===== config.mk =====
export PLATFORM = asap7
export DESIGN_NAME = uid_access_ctrl
export DESIGN_NICKNAME = d
export VERILOG_FILES = /design/src/rtl/uid_access_pkg.sv /design/src/rtl/uid_access_ctrl_hold_timer.sv /design/src/rtl/uid_access_ctrl.sv
export SDC_FILE = /design/constraint.sdc
export NUM_CORES = 1
export LEC_CHECK = 0
export BUFFER_PORTS_ARGS = -buffer_cell BUFx2_ASAP7_75t_R
export CORE_ASPECT_RATIO = 0.6
export CORE_MARGIN = 1.2
export CORE_UTILIZATION = 59
export CORNER = BC
export CTS_BUF_LIST = BUFx8_ASAP7_75t_R
export DETAILED_ROUTE_END_ITERATION = 16
export PLACE_DENSITY_LB_ADDON = 0.3
export SYNTH_ARGS = -nofsm -noshare
export SYNTH_HDL_FRONTEND = slang
export SYNTH_SLANG_ARGS = --single-unit
export TNS_END_PERCENT = 30

===== constraint.sdc =====
# times in ps, capacitances in fF
create_clock -name clk -period 380 [get_ports clk]
set_clock_uncertainty 5 [all_clocks]
set_input_delay 0 -clock clk [delete_from_list [all_inputs] [get_ports clk]]
set_output_delay 0 -clock clk [all_outputs]
set_load 3 [all_outputs]

===== src/rtl/uid_access_pkg.sv =====
// Shared types and constants for the UID access controller: FSM state encoding,
// the power-on authorised-UID table and the two reserved (never-matching) UIDs.
package uid_access_pkg;

    typedef enum logic [2:0] {
        ST_IDLE,
        ST_SCAN,
        ST_GRANT,
        ST_DENY,
        ST_LOCKOUT,
        ST_LEARN
    } state_t;

    localparam int TABLE_DEPTH = 16;
    localparam int TIMER_W     = 32;

    localparam logic [31:0] UID_NONE = 32'h0000_0000;
    localparam logic [31:0] UID_ALL  = 32'hFFFF_FFFF;

    // Entry 0 is the rightmost element. Slots 1 and 3 hold reserved values so
    // they can never grant until a learn cycle overwrites them.
    localparam logic [TABLE_DEPTH-1:0][31:0] DEFAULT_UIDS = {
        32'h1000_000F, 32'h1000_000E, 32'h1000_000D, 32'h1000_000C,
        32'h1000_000B, 32'h1000_000A, 32'h1000_0009, 32'h1000_0008,
        32'h1000_0007, 32'h1000_0006, 32'h1000_0005, 32'h1000_0004,
        32'hFFFF_FFFF, 32'hDEAD_BEEF, 32'h0000_0000, 32'hA1B2_C3D4
    };

    function automatic logic uid_is_valid(input logic [31:0] uid);
        return (uid != UID_NONE) && (uid != UID_ALL);
    endfunction

endpackage


===== src/rtl/uid_access_ctrl_hold_timer.sv =====
// Loadable down-counter; done is high while the count is zero, so loading N-1
// on state entry gives a state that lasts exactly N cycles.
module hold_timer #(
    parameter int W = 32
) (
    input  logic         clk,
    input  logic         rst_n,
    input  logic         load,
    input  logic [W-1:0] load_val,
    output logic         done
);

    logic [W-1:0] count;

    always_ff @(posedge clk or negedge rst_n) begin
        if (!rst_n) begin
            count <= '0;
        end else if (load) begin
            count <= load_val;
        end else if (count != '0) begin
            count <= count - W'(1);
        end
    end

    assign done = (count == '0);

endmodule


===== src/rtl/uid_access_ctrl.sv =====
// RFID door controller: sequential UID table scan, grant/deny/lockout hold states.
// Define UID_LEARN_EN to enable runtime enrolment into the UID table.
module uid_access_ctrl
    import uid_access_pkg::*;
#(
    parameter int          NUM_UIDS     = 4,
    parameter int unsigned GRANT_CYCLES = 150_000_000,
    parameter int unsigned DENY_CYCLES  = 50_000_000,
    parameter int          MAX_FAIL     = 3,
    parameter int unsigned LOCK_CYCLES  = 500_000_000,
    parameter int unsigned LEARN_CYCLES = 500_000_000
) (
    input  logic        clk,
    input  logic        rst_n,
    input  logic [31:0] UID,
    input  logic        card_OK,
    input  logic        learn_req,
    output logic        granted,
    output logic        denied,
    output logic        locked,
    output logic        relay,
    output logic        learned,
    output logic [31:0] last_uid,
    output logic [15:0] grant_cnt
);

`ifdef UID_LEARN_EN
    localparam bit LEARN_ON = 1'b1;
`else
    localparam bit LEARN_ON = 1'b0;
`endif

    localparam logic [3:0]        LAST_IDX   = 4'(NUM_UIDS - 1);
    localparam int                FAIL_W     = $clog2(MAX_FAIL + 1);
    localparam logic [FAIL_W-1:0] FAIL_LIMIT = FAIL_W'(MAX_FAIL);

    state_t               state;
    state_t               state_next;
    logic                 card_q;
    logic                 card_evt;
    logic                 accept_evt;
    logic [3:0]           scan_idx;
    logic [31:0]          slot_uid;
    logic                 match;
    logic [FAIL_W-1:0]    fail_cnt;
    logic                 timer_load;
    logic [TIMER_W-1:0]   timer_val;
    logic                 timer_done;

    assign card_evt   = card_OK && !card_q;
    assign accept_evt = card_evt && ((state == ST_IDLE) || (LEARN_ON && state == ST_LEARN));
    assign match      = (state == ST_SCAN) && uid_is_valid(last_uid) && (slot_uid == last_uid);

`ifdef UID_LEARN_EN
    logic [31:0] table_q [TABLE_DEPTH];
    logic [3:0]  wr_ptr;
    logic        learned_q;

    always_ff @(posedge clk or negedge rst_n) begin
        if (!rst_n) begin
            for (int i = 0; i < TABLE_DEPTH; i++) begin
                table_q[i] <= DEFAULT_UIDS[i];
            end
            wr_ptr    <= '0;
            learned_q <= 1'b0;
        end else begin
            learned_q <= 1'b0;
            if (state == ST_LEARN && accept_evt && uid_is_valid(UID)) begin
                table_q[wr_ptr] <= UID;
                wr_ptr          <= (wr_ptr == LAST_IDX) ? 4'd0 : wr_ptr + 4'd1;
                learned_q       <= 1'b1;
            end
        end
    end

    assign slot_uid = table_q[scan_idx];
    assign learned  = learned_q;
`else
    assign slot_uid = DEFAULT_UIDS[scan_idx];
    assign learned  = 1'b0;
`endif

    always_comb begin
        state_next = state;
        case (state)
            ST_IDLE: begin
                if (accept_evt) begin
                    state_next = ST_SCAN;
                end else if (LEARN_ON && learn_req) begin
                    state_next = ST_LEARN;
                end
            end
            ST_SCAN: begin
                if (match) begin
                    state_next = ST_GRANT;
                end else if (scan_idx == LAST_IDX) begin
                    state_next = ST_DENY;
                end
            end
            ST_GRANT: begin
                if (timer_done) state_next = ST_IDLE;
            end
            ST_DENY: begin
                if (timer_done) state_next = (fail_cnt >= FAIL_LIMIT) ? ST_LOCKOUT : ST_IDLE;
            end
            ST_LOCKOUT: begin
                if (timer_done) state_next = ST_IDLE;
            end
            ST_LEARN: begin
                // Reserved UIDs are dropped silently; the learn window stays open.
                if ((accept_evt && uid_is_valid(UID)) || timer_done) state_next = ST_IDLE;
            end
            default: state_next = ST_IDLE;
        endcase
    end

    // The timer reloads on every state change with the duration of the state entered.
    always_comb begin
        timer_load = (state_next != state);
        timer_val  = '0;
        case (state_next)
            ST_GRANT:   timer_val = TIMER_W'(GRANT_CYCLES - 1);
            ST_DENY:    timer_val = TIMER_W'(DENY_CYCLES - 1);
            ST_LOCKOUT: timer_val = TIMER_W'(LOCK_CYCLES - 1);
            ST_LEARN:   timer_val = TIMER_W'(LEARN_CYCLES - 1);
            default:    timer_val = '0;
        endcase
    end

    hold_timer #(
        .W (TIMER_W)
    ) u_hold_timer (
        .clk      (clk),
        .rst_n    (rst_n),
        .load     (timer_load),
        .load_val (timer_val),
        .done     (timer_done)
    );

    always_ff @(posedge clk or negedge rst_n) begin
        if (!rst_n) begin
            state     <= ST_IDLE;
            card_q    <= 1'b0;
            last_uid  <= '0;
            scan_idx  <= '0;
            grant_cnt <= '0;
            fail_cnt  <= '0;
        end else begin
            state  <= state_next;
            card_q <= card_OK;
            if (accept_evt) begin
                last_uid <= UID;
            end
            if (state == ST_IDLE) begin
                scan_idx <= '0;
            end else if (state == ST_SCAN) begin
                scan_idx <= scan_idx + 4'd1;
            end
            if (match) begin
                if (grant_cnt != 16'hFFFF) grant_cnt <= grant_cnt + 16'd1;
                fail_cnt <= '0;
            end else if (state == ST_SCAN && scan_idx == LAST_IDX) begin
                fail_cnt <= fail_cnt + FAIL_W'(1);
            end else if (state == ST_LOCKOUT && timer_done) begin
                fail_cnt <= '0;
            end
        end
    end

    assign granted = (state == ST_GRANT);
    assign relay   = (state == ST_GRANT);
    assign denied  = (state == ST_DENY);
    assign locked  = (state == ST_LOCKOUT);

endmodule

# Word level (Yosys, flattened, before mapping)
# Memories as Yosys holds them, arrays and structs flattened.
# Index checks and enable logic that the tools add are counted.
[word_totals]
ff_bits = 90
romBits = 512
out_inout_bits = 53
elab_cells = 68
memories = 1
[memory_table]
columns = ["name", "words", "width", "rd", "rd_clocked_by_memory_dff", "write_ports", "line", "rtl"]
rows = [
  ["(name not given)", 16, 32, 1, 0, 0, "uid_access_ctrl.sv:79", "assign slot_uid = DEFAULT_UIDS[scan_idx];"],
]
[classes]
n_addsub = 4
n_lt_le_gt_ge = 2
eq_ne = 15
mux = 17
n_reduce_logical = 22
[ops]
columns = ["op", "count"]
rows = [
  ["$mux W32", 3],
  ["$reduce_bool A32 Y1", 3],
  ["$pmux W29 S3", 1],
  ["$ne A32 B32 Y1 const B", 2],
  ["$eq A32 B32 Y1", 1],
  ["$logic_not A32 Y1", 1],
  ["$sub A32 B1 Y32 const B", 1],
  ["$mux W3", 7],
  ["$add A16 B1 Y16 const B", 1],
  ["$ne A16 B16 Y1 const B", 1],
  ["$pmux W3 S5", 1],
  ["$eq A3 B2 Y1 const B", 4],
  ["$eq A3 B3 Y1 const B", 4],
  ["$logic_and A1 B1 Y1", 9],
  ["$mux W4", 2],
  ["$mux W2", 3],
  ["$lt A4 B5 Y1 const B", 1],
  ["$add A4 B1 Y4 const B", 1],
  ["$eq A4 B2 Y1 const B", 1],
  ["$reduce_bool A2 Y1", 2],
  ["$reduce_or A2 Y1", 2],
  ["$eq A3 B1 Y1 const B", 1],
  ["$logic_not A3 Y1", 1],
  ["$ne A3 B3 Y1", 1],
  ["6 further kinds", 6],
]

# Depth between registers and ports, before layout
# Gate-level depths: netlist (run 1).
[depth]
depth_word = 11
depth_mapped = 12
ltp_nobuf = 8

# Modules after synthesis
# A second synthesis (run 1) with hierarchy kept.
[unflattened]
hier_cells = 586
hier_area_um2 = 83.675
[by_module_without_submodules]
columns = ["mod", "instances", "cells_each", "area_per_inst_um2", "seq_area_each_um2"]
rows = [
  ["uid_access_ctrl", 1, 377, 51.015, 21.987],
  ["hold_timer", 1, 209, 32.659, 12.131],
]

# Worst setup path before layout (run 1)
# OpenSTA, ideal clock, no wires.
[synth_timing]
path_kind = "register to register"
start = "register scan_idx[3]"
end = "register u_hold_timer.count[16]"
arrival_time_ps = 274.6
required_ps = 360.3
slack_ps = 85.7
path_stages_with_launch = 11
path_buffers = 2
synth_period_minus_slack_ps = 294.3
cell_sequence = "DFFASRHQNx1 AND2x4 OA21x2 OA211x2 OR4x1 OR5x1 BUFx6f AO21x2 NAND2x2 BUFx3 OA21x2"
[synth_via]
elab_chain_len = 10
word_cells_on_any_way = 17
classes_between = "eq/ne: 7; mux: 6; reduce/logical: 3; memory: 1"
[synth_rtl]
columns = ["item", "line", "rtl"]
rows = [
  ["start: declaration", "uid_access_ctrl.sv:42", "logic [3:0] scan_idx;"],
  ["start signal: assignment", "uid_access_ctrl.sv:157", "scan_idx <= scan_idx + 4'd1;"],
  ["$mem_v2 Z16 W32", "-", ""],
  ["$mux W32 (implied by the code)", "uid_access_ctrl.sv:79", ""],
  ["$eq A32 B32 Y1", "uid_access_ctrl.sv:52", "assign match = (state == ST_SCAN) && uid_is_valid(last_uid) && (slot_uid == last_uid);"],
  ["$logic_and A1 B1 Y1", "uid_access_ctrl.sv:52", ""],
  ["$mux W3 (*)", "uid_access_ctrl.sv:94", "if (match) begin"],
  ["$pmux W3 S5 (*)", "uid_access_ctrl.sv:85", "case (state)"],
  ["$eq A3 B3 Y1", "uid_access_ctrl.sv:121", "case (state_next)"],
  ["$reduce_or A2 Y1 (no source line)", "-", ""],
  ["$pmux W29 S3", "uid_access_ctrl.sv:121", ""],
  ["$mux W32", "uid_access_ctrl_hold_timer.sv:18", "end else if (load) begin"],
  ["end signal: assignment", "uid_access_ctrl_hold_timer.sv:19", "count <= load_val;"],
  ["end signal: assignment", "uid_access_ctrl_hold_timer.sv:21", "count <= count - W'(1);"],
  ["end: declaration", "uid_access_ctrl_hold_timer.sv:13", "logic [W-1:0] count;"],
]
# Mark *: on every way between the ends. The rest lies on a longest branch, timed or not. The select of a mux whose other input is x is not followed.
# A chain may end at the register's enable or synchronous reset.

# Final worst setup path (run 1)
[layout_timing]
start = "register scan_idx[2]"
end = "register u_hold_timer.count[21]"
# Same word-level chain as after synthesis.

==> impl_metrics.tcl, run 1 <==
set metrics [dict create \
    status "finished, final reports clean" \
    vias 5953 \
    dr.pass1.iters 4 \
    io_pins 89 \
    grt_pass1_wl_um 2660 \
    topRoutingLayerUsed "M5" \
    die_h_um 11.1 \
    grt_use_total_pct 11.0 \
    insertion_delay_ps 42 \
    grt_start_max_net_pins 45 \
    die_x_um 16.8 \
    worst-setup-path-type "reg -> reg" \
    netlist_area_um2 73.8 \
    whs_ps 0.724 \
    dp_hpwl_um 1160 \
    start_util_pct 61.4 \
    synthToLayoutAreaGrowth_pct 26.4 \
    synth-seq-area-share_pct 46.2 \
    max_slew_margin_pct 51.9 \
    worst_slew_pin_slew_ps 154 \
    drive_gt1_share_pct 41.1 \
    wl_m2_um 561 \
    cts_sinks 90 \
    syn_inst 521 \
    htreeDepth 3 \
    finalWirelength_um 1670 \
    nNetsFinal 817 \
    ys_types 38 \
    pwr-share-comb_pct 8.0 \
    drv_slew 0 \
    crit_fanout 15 \
    num_antenna_cells 0 \
    pwr_density_cell_nw_per_um2 5530 \
    period_needed_ps 337 \
    post_drt_via_cell_ratio 7.02 \
    vdd_drop_max_v 0.00236 \
    clk_path_buf_depth 2 \
    cts_tree "built" \
    maxCapViolations 0 \
    rsz0062_at_grt "false" \
    power.switching_uw 153 \
    ys_seq_elements 90 \
    crit_path_end_kind "flip-flop" \
    netlist.area_leader.share_pct 46.2 \
    power_frac_seq_pct 41.9 \
    grt_pass1_vias 5571 \
    syn_area_per_cell_um2 0.142 \
    cp-start-kind "flip-flop" \
    die-area_um2 186 \
    yosysTopAreaCell "DFFASRHQNx1" \
    synth_area_leaders "DFFASRHQNx1 46%, AO21x1 8.4%, AND2x2 7.9%" \
    max_stage_delay_ps 65 \
    setup_violations 0 \
    path_cells "AND2x4 > OA21x2 > OA211x2 > OR4x1 > OR5x1 > AO21x2 > NAND2x2 > AND2x2" \
    slowest_stage "DFFASRHQNx1" \
    setup_tns_ps 0 \
    fin_cells 848 \
    overflow 0 \
    min_period_over_period_pct 88.7 \
    cts.clk_slew.worst_paths_ps 15 \
    clkPwrFrac_pct 50.1 \
    postCtsSetupBuffers 0 \
    dp.cells 746 \
    wl_m3_um 773 \
    route.m4.wl_um 262 \
    coreArea_um2 120 \
    row_count 31 \
    remaining_drc_errors 0 \
    hold_violations 0 \
    root_buffer "BUFx8" \
    min_path_type "in -> reg" \
    cp.required_ps 403 \
    drt_iter0_markers 211 \
    gp_congestion 0.602 \
    ys_warn_count 1 \
    wl_per_cell_um 1.97 \
    p_leak_nw 54.7 \
    power.internal_uw 363 \
    port_buffers 86 \
    fmax_ghz 2.97 \
    numCtsBuffers 9 \
    cp.arrival_ps 360 \
    p_sw_share_pct 29.6 \
    ant_nets 0 \
]
## registers in the layout, summed over array words and instances, names as in the netlist
signal / count
last_uid: 32
state: 3
u_hold_timer.count: 32
fail_cnt: 2
scan_idx: 4
card_q: 1
grant_cnt: 16
## final cells by class
cell class	count	area [um^2]
multi-input combinational	349	35.3
sequential	90	34.1
fill	539	26.9
timing repair buffer	179	13.2
tie	91	3.98
inverter	61	2.68
tap	62	1.81
clock buffer	10	1.75
clock inverter	6	0.481
## logic make-up after synthesis
| kind of cell | after synthesis | synth area share (%) |
|---|---|---|
| simple gates | 199 | 25.2 |
| xor+xnor | 27 | 5.94 |
| other cells | 2 | 0.118 |
| buf+inv | 80 | 5.88 |
| flops | 90 | 46.2 |
| compound gates | 123 | 16.7 |
## cells in the final DEF (no fill, tap or decap), types with 13 or more instances in the layout
master	instances
AND2x2	67
AND3x1	31
AND4x1	14
AO21x1	71
AOI21x1	13
BUFx2	172
DFFASRHQNx1	90
INVx1	60
NAND2x1	15
OA21x2	14
OR2x2	14
OR3x1	20
OR4x1	14
TIEHIx1	90
XNOR2x2	21
## layer usage
| metal | track usage [%] | up-vias |
|---|---|---|
| M2 | 25.7 | 3142 |
| M6 | 0 | 0 |
| M7 | 0 | - |
| M5 | 2.76 | 0 |
| M1 | - | 2187 |
| M4 | 4.16 | 62 |
| M3 | 21.2 | 562 |
## worst paths after layout
check | startpoint | end | slack (ps) | cells past startpoint
worst max register to register | scan_idx[2] | u_hold_timer.count[21] | 43 | 8
min in group asynchronous | rst_n | scan_idx[3] | 6 | 3
worst min register to register | grant_cnt[15] | grant_cnt[15] | 37 | 1
worst min-delay path | UID[21] | last_uid[21] | 0.7 | 5
max in group asynchronous | rst_n | u_hold_timer.count[29] | 293 | 4
worst max-delay path | scan_idx[2] | u_hold_timer.count[21] | 43 | 8
## per-stage QoR
step	total power [mW]	instance area, um^2	util (%)	setup slack, ps
finish	0.516	93.3	77.6	42.8
global route	0.530	93.3	77.6	38.0
CTS	0.517	93.2	77.5	46.7
detailed placement	0.245	84.8	70.6	50.3
global placement	0.245	84.8	70.6	54.0
floorplan	0.230	77.7	-	85.7
## power groups by stage
stage | combinational (mW) | sequential, mW | clock [mW]
after floorplan | 0.00871 | 0.222 | 0
after CTS | 0.0395 | 0.216 | 0.261
final | 0.0412 | 0.216 | 0.259
after global placement | 0.0235 | 0.222 | 0
after detailed placement | 0.0237 | 0.222 | 0
after global routing | 0.0435 | 0.216 | 0.271
## cells in the mapped netlist, drive strengths merged
cell        n
AO221       1
BUF        19
TIEHI       1
NOR2        9
OR4        14
NAND2      16
AOI211      2
OR5         3
AOI22       2
NAND3       2
TIELO       1
AOI21      13
AND5        8
AND2       68
OR2        14
XOR2        2
OAI21      10
AND4       14
AO21       72
OA211       5
AO22        1
OA21       14
INV        61
DFFASRHQN  90
OAI22       2
AO32        1
OR3        20
XNOR2      25
AND3       31
## critical path: cells and delay by family, from the launching register on
kind	cells	cell delay, ps
AOI/OAI and AO/OA	3	89
and+or+nand+nor	5	157
DFF	1	65
## repair_timing
action	4_1_cts	5_1_grt
hold endpoints to repair	84	2
gates resized for setup	0	0
hold buffers	84	2
Power figures use the tool's default switching activity.
==> run 2, diff against run 1 <==
--- a/config.mk
+++ b/config.mk
@@ -13,6 +13,8 @@
 export CTS_BUF_LIST = BUFx8_ASAP7_75t_R
 export DETAILED_ROUTE_END_ITERATION = 16
 export PLACE_DENSITY_LB_ADDON = 0.3
+export REMOVE_ABC_BUFFERS = 1
+export SLEW_MARGIN = 20
 export SYNTH_ARGS = -nofsm -noshare
 export SYNTH_HDL_FRONTEND = slang
 export SYNTH_SLANG_ARGS = --single-unit
==> run 2 against run 1 <==
  * The run now ends with negative hold slack unresolved
  * Global-route usage shrank 0.18 points
  * Sequential share of layout area up 0.38 points
  * Die area unchanged
  * Register-to-register slack worse by 6 ps
  * Power fell by 2.9%
  * Utilization shrank 0.80 points
  * Wire length decreased by 2.2%
  * Critical path depth did not move
  * Non-clock buffer count shrank 9
  * Critical endpoint is now u_hold_timer.count[0]
  * Largest cell class unchanged
  * Largest power group unchanged
==> impl_metrics.tcl, run 2 (synthesized netlist as in run 1, its figures left out) <==
set metrics [dict create \
    drt_iter0_markers 158 \
    row_count 31 \
    route.m4.wl_um 252 \
    synthToLayoutAreaGrowth_pct 25.1 \
    vias 5963 \
    final_cell_mix "164 x BUFx2, 90 x DFFASRHQNx1, 90 x TIEHIx1" \
    finalInstanceArea_um2 92.4 \
    rr_worst_depth 8 \
    multi_input_area_um2 35.3 \
    clk_path_buf_depth 2 \
    setup_violations 0 \
    fill_cells 545 \
    remaining_drc_errors 0 \
    hold_violations 4 \
    die_x_um 16.8 \
    vdd_drop_max_v 0.00282 \
    max_slew_margin_pct 32.8 \
    cp.required_ps 403 \
    root_buffer "BUFx8" \
    maxCapViolations 0 \
    failed_checks "negative hold slack" \
    start_util_pct 61.4 \
    drv_slew 0 \
    setup_tns_ps 0 \
    pwr_density_cell_nw_per_um2 5420 \
    reg.largest.list "last_uid: 32 flops, u_hold_timer.count: 32 flops, grant_cnt: 16 flops" \
    cts_sinks 90 \
    io_pins 89 \
    die-area_um2 186 \
    p_leak_nw 53.8 \
    min_period_over_period_pct 90.5 \
    finalWirelength_um 1630 \
    ant_nets 0 \
    worst-setup-path-type "reg -> reg" \
    fmax_ghz 2.91 \
    status "complete, but fails checks" \
    num_antenna_cells 0 \
    min_path_type "in -> async" \
    numCtsBuffers 9 \
    cts_resized 0 \
    grt_pass1_wl_um 2610 \
    reg2reg_slack_ps 36 \
    port_buffers 86 \
    worst_slew_pin_slew_ps 215 \
    cp-start-kind "flip-flop" \
    insertion_delay_ps 43 \
    mostFrequentLayoutCell "BUFx2" \
    period_needed_ps 344 \
    overflow 0 \
    crit_fanout 10 \
    reg2reg_to "u_hold_timer.count[0]" \
    die_h_um 11.1 \
    grt_start_max_net_pins 63 \
    grt_use_total_pct 10.8 \
    nNetsFinal 808 \
    dp_hpwl_um 1140 \
    grt_pass1_vias 5319 \
    wl_per_cell_um 1.95 \
    drive_gt1_share_pct 40.2 \
    dr.pass1.iters 4 \
    coreArea_um2 120 \
    cts.clk_slew.worst_paths_ps 15 \
    crit_path_end_kind "flip-flop" \
    post_drt_via_cell_ratio 7.12 \
    seqCellArea_um2 34.1 \
    wl_m2_um 561 \
    htreeDepth 3 \
    fin_util_pct 76.8 \
    r2r-start "scan_idx[2]" \
    cts_tree "built" \
    cp.arrival_ps 367 \
    whs_ps -2.99 \
    postCtsSetupBuffers 0 \
    dpl_cell_area_um2 84.7 \
    gp_congestion 0.583 \
    wl_m3_um 767 \
    rsz0062_at_grt "false" \
]
run 2: area by class of cell:
cell class	count	share of cell area [%]
timing repair buffer	170	13.5
clock buffer	9	1.70
inverter	61	2.90
tie	91	4.31
sequential	90	36.9
tap	62	1.96
clock inverter	6	0.458
multi-input combinational	349	38.2
run 2: per-stage QoR:
| step | total power, mW | std cells | setup slack, ps |
|---|---|---|---|
| floorplan | 0.230 | 591 | 33.1 |
| global placement | 0.245 | 745 | 46.8 |
| detailed placement | 0.245 | 745 | 43.8 |
| CTS | 0.499 | 834 | 40.8 |
| global route | 0.513 | 838 | 28.6 |
| finish | 0.501 | 838 | 36.3 |
run 2: worst max-delay path by stage:
stage / startpoint / to / slack [ps] / depth (start not counted)
3_5_place_dp: scan_idx[2] / u_hold_timer.count[0] / 44 / 8
5_1_grt: scan_idx[2] / u_hold_timer.count[0] / 29 / 8
6_report: scan_idx[2] / u_hold_timer.count[0] / 36 / 8
3_3_place_gp: scan_idx[2] / u_hold_timer.count[0] / 47 / 8
4_1_cts: scan_idx[2] / u_hold_timer.count[0] / 41 / 8
2_1_floorplan: scan_idx[1] / u_hold_timer.count[21] / 33 / 8
run 2: layer usage:
| metal | up-vias | share of wire (%) | track usage (%) |
|---|---|---|---|
| M1 | 2172 | - | - |
| M2 | 3206 | 34 | 26.8 |
| M3 | 530 | 47 | 20.3 |
| M6 | 0 | 0.061 | 0 |
| M4 | 53 | 15 | 3.46 |
| M5 | 2 | 3.0 | 2.42 |
| M7 | - | 0 | 0 |
run 2: where the power goes:
group / leakage [nW] / internal (mW) / total, mW / switching, mW
registers: 9.52 / 0.216 / 0.216 / 0.0000521
clock network: 1.65 / 0.115 / 0.244 / 0.129
logic: 42.6 / 0.0187 / 0.0410 / 0.0222
total: 53.8 / 0.349 / 0.501 / 0.152
run 2: critical path, stage by stage (launching register included):
cell         delay, ps
DFFASRHQNx1         66
AND2x4              27
OA21x2              19
OA211x2             29
OR4x1               26
OR5x1               60
NAND2x1             40
OR2x2               34
OR2x2               19
run 2: timing repair:
item	CTS	global route
setup endpoints to repair	0	0
hold buffers	74	4
hold endpoints to repair	49	4
